==> config.mk <==
export PLATFORM = ihp-sg13g2
export DESIGN_NAME = dmem_arbiter
export DESIGN_NICKNAME = d
export VERILOG_FILES = /design/src/rtl/dmem_arbiter.sv
export SDC_FILE = /design/constraint.sdc
export NUM_CORES = 1
export LEC_CHECK = 0
export BUFFER_PORTS_ARGS = -buffer_cell sg13g2_buf_2
export CAP_MARGIN = 20
export CORE_MARGIN = 24
export CORE_UTILIZATION = 51
export DETAILED_ROUTE_END_ITERATION = 10
export GPL_ROUTABILITY_DRIVEN = 0
export PLACE_DENSITY = 0.82
export SLEW_MARGIN = 30
export SYNTH_ARGS = -nofsm -noshare
export SYNTH_HDL_FRONTEND = slang
export SYNTH_SLANG_ARGS = --single-unit
==> constraint.sdc <==
create_clock -name clk -period 1.32 [get_ports clk]
set_clock_uncertainty 0.2 [all_clocks]
set_input_delay 0.132 -clock clk [delete_from_list [all_inputs] [get_ports clk]]
set_output_delay 0.132 -clock clk [all_outputs]
set_load 0.05 [all_outputs]
==> src/rtl/dmem_arbiter.sv <==
// dmem_arbiter: shares the single-port data memory between the MEM stage (P)
// and a debug/loader port (D); P has priority, each access lasts LATENCY cycles.
// Ports: clk, rst (async, active-low); P side p_isLd/p_isSt/p_addr/p_wdata in,
//   p_stall/p_done/p_rdata out; D side d_req/d_we/d_addr/d_wdata in,
//   d_gnt/d_done/d_rdata out; memory side mem_isLd/mem_isSt/mem_address/
//   mem_data_in out, mem_data_out in.
// Option: DMEM_ARB_STARVE_GUARD_EN forces a D grant after MAX_WAIT lost
//   arbitrations.
module dmem_arbiter #(
   parameter int LATENCY  = 1,
   parameter int MAX_WAIT = 4
) (
   input  logic        clk,
   input  logic        rst,
   input  logic        p_isLd,
   input  logic        p_isSt,
   input  logic [31:0] p_addr,
   input  logic [31:0] p_wdata,
   output logic        p_stall,
   output logic        p_done,
   output logic [31:0] p_rdata,
   input  logic        d_req,
   input  logic        d_we,
   input  logic [31:0] d_addr,
   input  logic [31:0] d_wdata,
   output logic        d_gnt,
   output logic        d_done,
   output logic [31:0] d_rdata,
   output logic        mem_isLd,
   output logic        mem_isSt,
   output logic [31:0] mem_address,
   output logic [31:0] mem_data_in,
   input  logic [31:0] mem_data_out
);

   typedef enum logic [1:0] {IDLE, BUSY_P, BUSY_D} state_t;

   localparam int CW = (LATENCY > 1) ? $clog2(LATENCY) : 1;
   localparam logic [CW-1:0] CNT_INIT = CW'(LATENCY - 1);

   state_t        state_q;
   logic [CW-1:0] cnt_q;
   logic          ld_q, st_q;
   logic [31:0]   addr_q, wdata_q;
   logic [31:0]   p_rdata_q, d_rdata_q;
   logic          p_done_q, d_done_q;

   logic p_req, idle, last, force_d;
   logic gnt_p, gnt_d;

   assign p_req = p_isLd | p_isSt;
   assign idle  = (state_q == IDLE);
   assign last  = (cnt_q == '0);

   // rst gating keeps d_gnt low while reset is held
   assign gnt_d = rst & idle & d_req & (~p_req | force_d);
   assign gnt_p = rst & idle & p_req & ~gnt_d;

   assign mem_isLd    = ld_q;
   assign mem_isSt    = st_q;
   assign mem_address = addr_q;
   assign mem_data_in = wdata_q;

   assign p_done  = p_done_q;
   assign d_done  = d_done_q;
   assign d_gnt   = gnt_d;
   assign p_stall = p_req & ~p_done_q;

   // load data is visible already in the done cycle
   assign p_rdata = (p_done_q & ld_q) ? mem_data_out : p_rdata_q;
   assign d_rdata = (d_done_q & ld_q) ? mem_data_out : d_rdata_q;

   always_ff @(posedge clk or negedge rst) begin
      if (!rst) begin
         state_q   <= IDLE;
         cnt_q     <= '0;
         ld_q      <= 1'b0;
         st_q      <= 1'b0;
         addr_q    <= '0;
         wdata_q   <= '0;
         p_rdata_q <= '0;
         d_rdata_q <= '0;
         p_done_q  <= 1'b0;
         d_done_q  <= 1'b0;
      end else begin
         unique case (state_q)
            IDLE: begin
               if (gnt_p) begin
                  state_q  <= BUSY_P;
                  ld_q     <= p_isLd & ~p_isSt;
                  st_q     <= p_isSt;
                  addr_q   <= p_addr;
                  wdata_q  <= p_wdata;
                  cnt_q    <= CNT_INIT;
                  p_done_q <= (CNT_INIT == '0);
               end else if (gnt_d) begin
                  state_q  <= BUSY_D;
                  ld_q     <= ~d_we;
                  st_q     <= d_we;
                  addr_q   <= d_addr;
                  wdata_q  <= d_wdata;
                  cnt_q    <= CNT_INIT;
                  d_done_q <= (CNT_INIT == '0);
               end
            end
            BUSY_P, BUSY_D: begin
               if (last) begin
                  state_q  <= IDLE;
                  ld_q     <= 1'b0;
                  st_q     <= 1'b0;
                  addr_q   <= '0;
                  wdata_q  <= '0;
                  p_done_q <= 1'b0;
                  d_done_q <= 1'b0;
                  if (ld_q && state_q == BUSY_P)
                     p_rdata_q <= mem_data_out;
                  if (ld_q && state_q == BUSY_D)
                     d_rdata_q <= mem_data_out;
               end else begin
                  cnt_q    <= cnt_q - 1'b1;
                  p_done_q <= (state_q == BUSY_P) &&
                              (cnt_q == CW'(1));
                  d_done_q <= (state_q == BUSY_D) &&
                              (cnt_q == CW'(1));
               end
            end
            default: state_q <= IDLE;
         endcase
      end
   end

`ifdef DMEM_ARB_STARVE_GUARD_EN
   localparam int WW = (MAX_WAIT > 0) ? $clog2(MAX_WAIT + 1) : 1;

   logic [WW-1:0] wait_q;

   assign force_d = (wait_q == WW'(MAX_WAIT));

   always_ff @(posedge clk or negedge rst) begin
      if (!rst)
         wait_q <= '0;
      else if (gnt_d)
         wait_q <= '0;
      else if (gnt_p && d_req && !force_d)
         wait_q <= wait_q + 1'b1;
   end
`else
   // strict P priority: never forced
   assign force_d = (MAX_WAIT < 0);
`endif

endmodule

; ---- After elaboration in Yosys (flattened, before gate mapping)
; Index checks and enable logic that the tools add are counted.
[op_classes]
addsub = 1
eq_ne = 7
muxes = 31
bitwise_logic = 16
reduce_logical = 14
[ops]
columns = cell, n
row1 = 32-bit 2-to-1 mux, 7
row2 = 32-bit case mux with 2 select lines, 2
row3 = 1-bit 2-to-1 mux, 13
row4 = 3-bit AND reduction, 4
row5 = 1-bit case mux with 2 select lines, 5
row6 = 1-bit bitwise AND, 9
row7 = 2-bit 2-to-1 mux, 3
row8 = 1-bit NOT, 6
row9 = 2-bit AND reduction, 3
row10 = 1-bit logical AND, 4
row11 = "2-bit by 1-bit != test with 1-bit output, second input constant", 2
row12 = "2-bit != test, second input constant", 2
row13 = 2-bit case mux with 2 select lines, 1
row14 = "3-bit by 1-bit != test with 1-bit output, second input constant", 1
row15 = "2-bit by 1-bit equality test with 1-bit output, second input constant", 1
row16 = "2-bit equality test, second input constant", 1
row17 = 2-bit logical NOT, 1
row18 = 2-bit nonzero test, 1
row19 = 2-bit OR reduction, 1
row20 = 1-bit OR, 1
row21 = "1-bit subtractor, second input constant", 1
[word_totals]
register_bits = 135
in_bits = 166
output_inout_bits = 134
word_cells = 79

; ---- Logic depth before layout (Yosys ltp)
; Gate-level depths: netlist of run 1.
[depth]
depth_word = 8
mapped_depth = 8
depth_no_buf = 4

; ---- Least setup slack after synthesis of run 1
; No wires, ideal clock.
[synth_timing]
kind = register to output
from = register ld_q (netlist: mem_isLd)
to = output port p_rdata[10]
arrival_ns = 1.035
t_required_ns = 0.988
setup_slack_ns = -0.047
path_stages_with_launch = 5
n_path_buf = 2
cell_sequence = dfrbpq_1 > buf_2 > nand2_1 > buf_2 > mux2_1
[synth_between]
elab_chain_len = 2
[synth_lines]
columns = element, line_no
row1 = start: declaration, 43  ; logic ld_q, st_q;
row2 = start signal: assignment, 90  ; ld_q <= p_isLd & ~p_isSt;
row3 = start signal: assignment, 98  ; ld_q <= ~d_we;
row4 = 1-bit bitwise AND, 70  ; assign p_rdata = (p_done_q & ld_q) ? mem_data_out : p_rdata_q;
row5 = 32-bit 2-to-1 mux, 70
row6 = end: declaration, 21  ; output logic [31:0] p_rdata,
; No other way between the ends.

; ---- Worst setup path in the final report of run 1
[layout_timing]
from = register ld_q (netlist: mem_isLd)
to = output port p_rdata[0]
; The elaborated chain is that of the path after synthesis.

==> results of run 1 <==
[worst reg2reg max path, delay by kind of cell, from the launching register on]
family	cells	stage delay (ns)
buffers and inverters	4	0.45
flip-flops	1	0.19
multiplexers	1	0.17
AND/OR/NAND/NOR	1	0.16
[synthesized netlist by cell type]
cell type / count
a21o_1: 4
nand3b_1: 66
nand2b_1: 60
dfrbpq_1: 134
inv_1: 1
a21oi_1: 63
nor2b_1: 2
and4_1: 2
buf_2: 26
nor2_2: 2
mux2_1: 128
nand3_1: 69
a22oi_1: 61
or2_1: 2
buf_8: 11
nor2_1: 3
buf_1: 24
nand2_1: 13
and2_1: 2
o21ai_1: 6
buf_16: 5
buf_4: 5
[cells by family (layout without fill, tap and decap cells)]
group,count (synthesis),count (layout)
and+or+nand+nor,221,221
AOI/OAI and AO/OA,134,134
DFF,134,134
muxes,128,128
buffers and inverters,72,678
[timing repair]
| item | CTS | global route |
|---|---|---|
| endpoints found under the setup margin | 69 | 200 |
| pin swaps | 1 | 5 |
| hold endpoints to repair | 144 | 2 |
| hold buffers | 165 | 1 |
| resized for setup | 172 | 34 |
| setup buffers | 6 | 8 |
[power by group]
group          total [W]  switching (W)  internal, W
sequential       0.00704       0.000436      0.00660
clock            0.00524        0.00164      0.00361
combinational    0.00559        0.00283      0.00276
[registers in the layout (all words and copies together) (netlist names)]
signal / flops
mem_isLd: 1
mem_address: 32
mem_data_in: 32
d_done: 1
p_rdata_q: 32
p_done: 1
d_rdata_q: 32
state_q: 2
mem_isSt: 1
[through the flow]
stage	setup TNS (ns)	utilization, %	power [W]	worst slack [ns]
after CTS	-7.00	86.5	0.0174	-0.119
final	-6.18	87.3	0.0179	-0.122
after global placement	0	64.9	0.0109	0.0204
after global routing	-13.45	87.3	0.0183	-0.218
after floorplan	0	-	0.00965	0.00204
after detailed placement	0	64.9	0.0110	0.0114
[final timing paths]
check / from / endpoint / slack (ns) / cells after the start
setup / recovery: mem_isLd / p_rdata[0] / -0.12 / 5
hold / removal: d_req / mem_data_in[2] / 0.04 / 5
setup reg to reg: state_q[0] / d_rdata_q[28] / 0 / 6
hold reg to reg: p_rdata_q[29] / p_rdata_q[29] / 0.12 / 1
max in group asynchronous: rst / p_rdata_q[28] / 0.13 / 5
min in group asynchronous: rst / mem_data_in[30] / 0.21 / 3
[per-layer routing]
layer   track usage (%)  up-vias
Metal4             1.94       20
Metal5                0        -
Metal3             21.8      750
Metal2             38.4     4319
Metal1                -     3833
[cell type report]
type / count / area share [%]
timing repair buffer: 622 / 37.2
clock inverter: 6 / 0.145
sequential: 134 / 29.2
multi-input combinational: 483 / 26.7
inverter: 1 / 0.0242
clock buffer: 49 / 6.69
==> results.cfg, run 1 <==
[detailed_routing]
metal4_length_mm = 5.57
wl_metal2_mm = 26.2
highest_layer = Metal5
drc = 0
detail-route-antenna-nets = 0
dr.pass1.iters = 5
drtIter0Drc = 848
wl_metal3_mm = 21.5
wl_per_cell_um = 41.2
via_per_inst = 6.89
wl_mm = 53.4
routed-via-count = 8922

[pwr]
leakagePower_nw = 526
p_per_area_nw_per_um2 = 794
vdd_drop_max_mv = 8.75

[floorplanning]
fp.dieH_um = 210
die_w_um = 210
die_area_um2 = 44200
rows = 42
core_area_um2 = 25800
io_pins = 300
initial_utilization_pct = 52.1
tap_cells = 0

[critical_path]
crit_family = buffers and inverters
worstPathCellList = nand2_2, buf_8, buf_16, mux2_1, buf_8
crit_type = flop to primary output
end_kind = primary output
crit_buf_inv = 3
cp_slowest_cell = dfrbpq_2
crit_arrival_ns = 1.11
path_max_fanout = 8
crit_required_ns = 0.99
slowest_delay_ns = 0.20
cpMostUsedCell = buf_8
startpoint_type = flop

[grt]
grtUsageTotal_pct = 15.0
overflow = 0
antenna_found_initial = 0
grt_pass1_wl_mm = 74.5
grt_max_degree = 17
grt_pass1_vias = 8900

[placement]
dp_cells = 1061
dpl_cell_area_um2 = 16700
place_hpwl_mm = 28.9
portBuffers = 299

[clocking]
cts_max_level = 5
cts_buffers = 49
clk-insertion-delay-late_ns = 0.38
cts_sinks = 134
cts-root-buf = buf_8
cts_buffer_depth = 3
cts_tree = done
clkSlewWorstSetupHoldPaths_ns = 0.03

[finish]
n_antenna_cell = 0
multi_input_area_um2 = 6010
finalNonFillerCells = 1295
regArea_um2 = 6570
nFillCells = 627
drive_above_1_share_pct = 38.4
finalInstanceArea_um2 = 22500
area_delta_synth_final_pct = 67.5
final_cell_mix = 268 x buf_2, 164 x dlygate4sd3_1, 133 x buf_8, 131 x dfrbpq_1, 77 x buf_1
nets = 1457
final_common_cell = buf_2

[timing]
min_period_ns = 1.44
whs_ns = 0.0408
finalSetupViolations = 65
max_clock_freq_ghz = 0.694
slew_headroom_pct = 90.5
fin_ws_ns = -0.122
finalCritPeriodShare_pct = 109
fanout_violations = 1
tightest_slew_ns = 0.239
hold_viol = 0
finalMaxSlewViolations = 0
grt_setup_unrepaired = yes

[logic_synthesis]
ys_seq_elements = 134
synth_xor_area_share_pct = 0
synth_cell_type_count = 22
synth.area.top_cells = dfrbpq_1 49%, mux2_1 17%, nand3b_1 6.2%, a22oi_1 4.9%, nand3_1 4.7%
synth_compound_area_share_pct = 9.97
synth.top_cell.area_share_pct = 48.9
syn_area_per_cell_um2 = 19.5
synth_area_um2 = 13400
synthCells = 689
synth_mux_area_share_pct = 17.3
syn_nets = 855
ys_warn_count = 1
synth-seq-area-share_pct = 48.9
synth.largest_area_cell = dfrbpq_1
synthSimpleGateAreaFrac_pct = 16.6
synth_comb_area_leader = multiplexers

[outcome]
status = complete, but fails checks
failed_checks = fanout limit, setup timing

[run]
drv_cap = 0

[min_path]
hp-class = input port to flop
Power figures use the tool's default switching activity.
==> run 2, diff against run 1 <==
- CELL_PAD_IN_SITES_DETAIL_PLACEMENT: unset -> 1
- CELL_PAD_IN_SITES_GLOBAL_PLACEMENT: unset -> 2
- CORE_UTILIZATION: 51 -> 33
- PLACE_DENSITY: 0.82 -> unset
- PLACE_DENSITY_LB_ADDON: unset -> 0.1
==> run 2 against run 1 <==
Effect of this change:
- the run still ends with fanout limit, setup timing unresolved
- utilization shrank 31 points
- final area unchanged
- die area increased by 41%
- via count shrank 13%
- maximum frequency increased by 1.6%
- global-route usage fell by 5.0 points
- cell count decreased by 0.15%
- worst setup slack gained 0.023 ns
- first-iteration DRC count decreased by 35%
- combinational power shrank 2%
- non-clock buffer count shrank 2
- critical endpoint is now d_rdata[5]
- largest cell class unchanged
- largest power group unchanged
==> results.cfg, run 2 (synthesis gave the netlist of run 1 again) <==
[timing]
tightest_slew_ns = 0.233
fin_ws_ns = -0.0985
grt_setup_unrepaired = yes
hold_viol = 0
fanout_violations = 1
min_period_ns = 1.42
finalSetupViolations = 64
setup-tns-final_ns = -5.13
finalMaxSlewViolations = 0
finalCritPeriodShare_pct = 107
slew_headroom_pct = 90.7
max_clock_freq_ghz = 0.705

[clocking]
cts_tree = done
clkSlewWorstSetupHoldPaths_ns = 0.03
cts_sinks = 134
cts_max_level = 5
clk-insertion-delay-late_ns = 0.37
cts_buffer_depth = 3
cts-root-buf = buf_8
cts_buffers = 49

[pwr]
p_sw_w = 0.00461
vdd_drop_max_mv = 14.9
p_per_area_nw_per_um2 = 781
switching_share_pct = 26.3
leakagePower_nw = 1210
clockPowerShare_pct = 29.1
combPwrFrac_pct = 31.1
internal_power_w = 0.0130
p_seq_share_pct = 39.8

[critical_path]
crit_buf_inv = 3
crit_family = buffers and inverters
cp_slowest_cell = dfrbpq_2
r2r-end = p_rdata_q[5]
reg2reg_setup_slack_ns = 0.03
startpoint_type = flop
reg2reg_from = mem_isLd
crit_type = flop to primary output
path_max_fanout = 8
slowest_delay_ns = 0.19
crit_required_ns = 0.99
end_kind = primary output
cpMostUsedCell = buf_8
worstPathCellList = nand2_2, buf_8, buf_16, mux2_2, buf_8
rr_worst_depth = 5
crit_arrival_ns = 1.09

[detailed_routing]
drc = 0
wl_per_cell_um = 36.9
detail-route-antenna-nets = 0
via_per_inst = 6.01
routed-via-count = 7777
wl_mm = 47.7
dr.pass1.iters = 4
drtIter0Drc = 554

[floorplanning]
die_area_um2 = 62400
tap_cells = 0
fp.dieH_um = 250
core_area_um2 = 39600
die_w_um = 250
rows = 52
io_pins = 300
initial_utilization_pct = 33.9

[finish]
nFillCells = 2417
final_cell_mix = 269 x buf_2, 164 x dlygate4sd3_1, 129 x buf_8, 129 x dfrbpq_1, 72 x buf_1
n_antenna_cell = 0
final_common_cell = buf_2
area_delta_synth_final_pct = 67.5
drive_above_1_share_pct = 38.9
nets = 1455

[min_path]
hold-path-cell-count = 5
holdPathEnd = state_q[0]
holdCritStartpoint = p_isSt
hp-class = input port to flop

[grt]
overflow = 0
grtUsageTotal_pct = 9.99
grt_pass1_wl_mm = 69.8
antenna_found_initial = 0
grt_max_degree = 17
grt_pass1_vias = 8631

[placement]
portBuffers = 299
dpl_worst_slack_ns = -0.0715
place_hpwl_mm = 35.2

[outcome]
status = complete, but fails checks
failed_checks = fanout limit, setup timing

[run]
drv_cap = 0
[run 2: cell types whose count changed in the layout (fill, tap and decap cells not counted), sizes merged]
cell	previous run	this run
buf	506	504
[run 2: per-layer routing]
layer   up-vias  GRT usage, %  routed length [um]
Metal2     3854          25.9               26900
Metal4        0         0.223                 700
Metal1     3824             -                   -
Metal3       99          15.0               20100
Metal5        -             0                   0
[run 2: final cells by class]
cell class	count	area, um^2	area share [%]
Sequential cell	134	6570	29.2
Clock buffer	49	1500	6.69
Inverter	1	5.44	0.0242
Timing Repair Buffer	620	8370	37.2
Multi-Input combinational cell	483	6010	26.7
Clock inverter	6	32.7	0.145
[run 2: tightest hold or removal path, delay by kind of cell]
family	cells	cell delay (ns)
buf+inv	3	0.28
simple gates	2	0.11
[run 2: worst max path at each step]
stage                     slack (ns)  cells after the start         endpoint     start
after floorplan                0.002                      4      p_rdata[10]  mem_isLd
after global placement          0.03                      7   mem_address[1]       rst
after detailed placement       -0.07                      8  mem_data_in[21]    p_isLd
after CTS                      -0.13                      5       d_rdata[8]  mem_isLd
after global routing           -0.17                      5       p_rdata[0]  mem_isLd
final                           -0.1                      5       d_rdata[5]  mem_isLd
[run 2: repair_timing]
item                       4_1_cts  5_1_grt
pin swaps                        2        5
resized for setup              165       32
hold endpoints to repair       137        0
setup endpoints to repair       77      150
setup buffers                    4        7
hold buffers                   165        0
[run 2: through the flow]
stage | hold slack (ns) | instances | instance area [um^2] | total power, W | util (%)
2_1_floorplan | 0.0290 | 689 | 13500 | 0.00965 | -
3_3_place_gp | 0.109 | 1060 | 16800 | 0.0110 | 42.4
3_5_place_dp | 0.110 | 1062 | 16800 | 0.0111 | 42.4
4_1_cts | 0.00506 | 1286 | 22300 | 0.0175 | 56.2
5_1_grt | 0.0504 | 1293 | 22500 | 0.0182 | 56.8
6_report | 0.0182 | 1293 | 22500 | 0.0176 | 56.8
[run 2: power by group through the flow]
stage	combinational [W]	sequential, W	clock, W
after detailed placement	0.00408	0.00700	0
after global placement	0.00403	0.00697	0
final	0.00546	0.00699	0.00512
after floorplan	0.00235	0.00729	0
after global routing	0.00571	0.00705	0.00539
after CTS	0.00540	0.00697	0.00517
==> run 3, diff against run 2 <==
- SETUP_SLACK_MARGIN: unset -> 0.15
==> run 3 against run 2 <==
Effect of this change:
- wire length grew 2.6%
- clock power grew 2%
- the flow finishes with violations (hold timing, fanout limit, setup timing)
- flip-flop and latch count is the same
- sequential power is essentially flat
- first-iteration DRC count shrank 25%
- combinational power grew 5.9%
- largest power group unchanged
- cell count grew 2.6%
- count of clock-buffer cells in the layout grew 2
- worst setup slack lost 0.028 ns
- largest cell class unchanged
- critical path type unchanged
- critical endpoint is now d_rdata[18]
==> results.cfg, run 3 (synthesis gave the netlist of run 1 again) <==
[outcome]
status = complete, but fails checks
failed_checks = hold timing, fanout limit, setup timing

[timing]
whs_ns = -0.0334
fanout_violations = 1
finalCritPeriodShare_pct = 110
finalSetupViolations = 79
finalMaxSlewViolations = 0
grt_setup_unrepaired = yes
tightest_slew_ns = 0.256
slew_headroom_pct = 89.8
fin_ws_ns = -0.127
min_period_ns = 1.45
hold_viol = 2
max_clock_freq_ghz = 0.691

[grt]
grt_use_metal3_pct = 15.6
overflow = 0
grtUsageTotal_pct = 10.1
grt_pass1_wl_mm = 70.5
grt_pass1_vias = 8679
grt_max_degree = 17
metal4_usage_pct = 0.0696
metal2_usage_pct = 25.7
busiest_layer = Metal2
antenna_found_initial = 0

[critical_path]
end_kind = primary output
crit_buf_inv = 3
cp.depth = 5
cp_slowest_cell = dfrbpq_2
crit_required_ns = 0.99
slowest_delay_ns = 0.20
worstPathCellList = nand2_2, buf_4, buf_8, mux2_2, buf_8
path_max_fanout = 7
crit_type = flop to primary output
crit_family = buffers and inverters
reg2reg_setup_slack_ns = 0.01
rr_worst_depth = 9
crit_arrival_ns = 1.11
startpoint_type = flop
cpMostUsedCell = buf_8

[placement]
dp_cells = 1066
portBuffers = 299
dpl_cell_area_um2 = 16700
place_hpwl_mm = 34.3

[pwr]
switching_share_pct = 26.6
p_sw_w = 0.00479
vdd_drop_max_mv = 49.3
combPwrFrac_pct = 32.1
p_seq_share_pct = 38.9
internal_power_w = 0.0132
p_per_area_nw_per_um2 = 748
clockPowerShare_pct = 29.0
leakagePower_nw = 1150

[detailed_routing]
drtIter0Drc = 417
wl_per_cell_um = 36.9
detail-route-antenna-nets = 0
dr.pass1.iters = 6
wl_mm = 48.9
routed-via-count = 7786
drc = 0
via_per_inst = 5.87

[min_path]
hold-path-cell-count = 5
hp-class = input port to flop

[finish]
nets = 1486
final_common_cell = buf_2
final_cell_mix = 249 x buf_2, 162 x dlygate4sd3_1, 138 x buf_8, 129 x dfrbpq_1, 86 x buf_1
finalInstanceArea_um2 = 24100
finalNonFillerCells = 1326
area_delta_synth_final_pct = 79.2
drive_above_1_share_pct = 40.0
n_antenna_cell = 0
nFillCells = 2335

[clocking]
cts_buffers = 49
clk-insertion-delay-late_ns = 0.37
cts_max_level = 5
cts-root-buf = buf_8
cts_sinks = 134
clkSlewWorstSetupHoldPaths_ns = 0.03
cts_tree = done
cts_buffer_depth = 3

[floorplanning]
io_pins = 300
tap_cells = 0
rows = 52
die_area_um2 = 62400
die_w_um = 250
initial_utilization_pct = 33.9
fp.dieH_um = 250
core_area_um2 = 39600

[run]
drv_cap = 0
-- run 3: changes by cell type in the layout (fill, tap and decap cells not counted), sizes merged --
cell / change
buf: +35
dlygate4sd3: -2
-- run 3: metal layers --
metal | wire length [um] | part of all wire [%]
Metal5 | 0 | 0
Metal3 | 20900 | 43
Metal4 | 711 | 1.5
Metal2 | 27200 | 56
-- run 3: power by group through the flow --
stage	combinational, W	clock [W]	sequential, W
after floorplan	0.00239	0	0.00729
after global placement	0.00399	0	0.00698
after detailed placement	0.00403	0	0.00701
after CTS	0.00545	0.00522	0.00697
after global routing	0.00602	0.00548	0.00709
final	0.00578	0.00522	0.00701
-- run 3: final timing paths --
path	from	endpoint
max	mem_isLd	d_rdata[18]
min in group asynchronous	rst	mem_data_in[27]
max in group asynchronous	rst	p_rdata_q[15]
min reg2reg	p_rdata_q[15]	p_rdata_q[15]
min	p_isSt	state_q[0]
max reg2reg	state_q[0]	mem_address[26]
-- run 3: cell type report --
class,count,area (um^2),area share (%)
Timing Repair Buffer,651,9900,41.1
Sequential cell,134,6570,27.3
Multi-Input combinational cell,483,6040,25.1
Clock buffer,51,1520,6.31
Clock inverter,6,32.7,0.136
Inverter,1,5.44,0.0226
-- run 3: timing repair --
| action | 4_1_cts | 5_1_grt |
|---|---|---|
| pin swaps | 2 | 72 |
| setup buffers | 15 | 25 |
| gates resized for setup | 224 | 107 |
| hold endpoints to repair | 132 | 3 |
| hold buffers | 163 | 1 |
| setup endpoints to repair | 178 | 201 |
-- run 3: worst register-to-register path: cells and delay by family (launching register included) --
kind	cells	stage delay, ns
AO/OA/AOI/OAI	2	0.16
flip-flops	1	0.19
AND/OR/NAND/NOR	2	0.16
buffers and inverters	5	0.49
-- run 3: metrics by stage --
stage	util, %	setup TNS [ns]	setup slack [ns]	hold slack (ns)	power (W)
finish	60.8	-6.89	-0.127	-0.0334	0.0180
global route	60.8	-12.00	-0.187	-0.0380	0.0186
CTS	57.3	-7.35	-0.140	-0.0794	0.0176
detailed placement	42.2	-1.80	-0.0733	0.106	0.0110
global placement	42.2	-0.0504	-0.00754	0.109	0.0110
floorplan	-	0	0.119	0.0290	0.00969
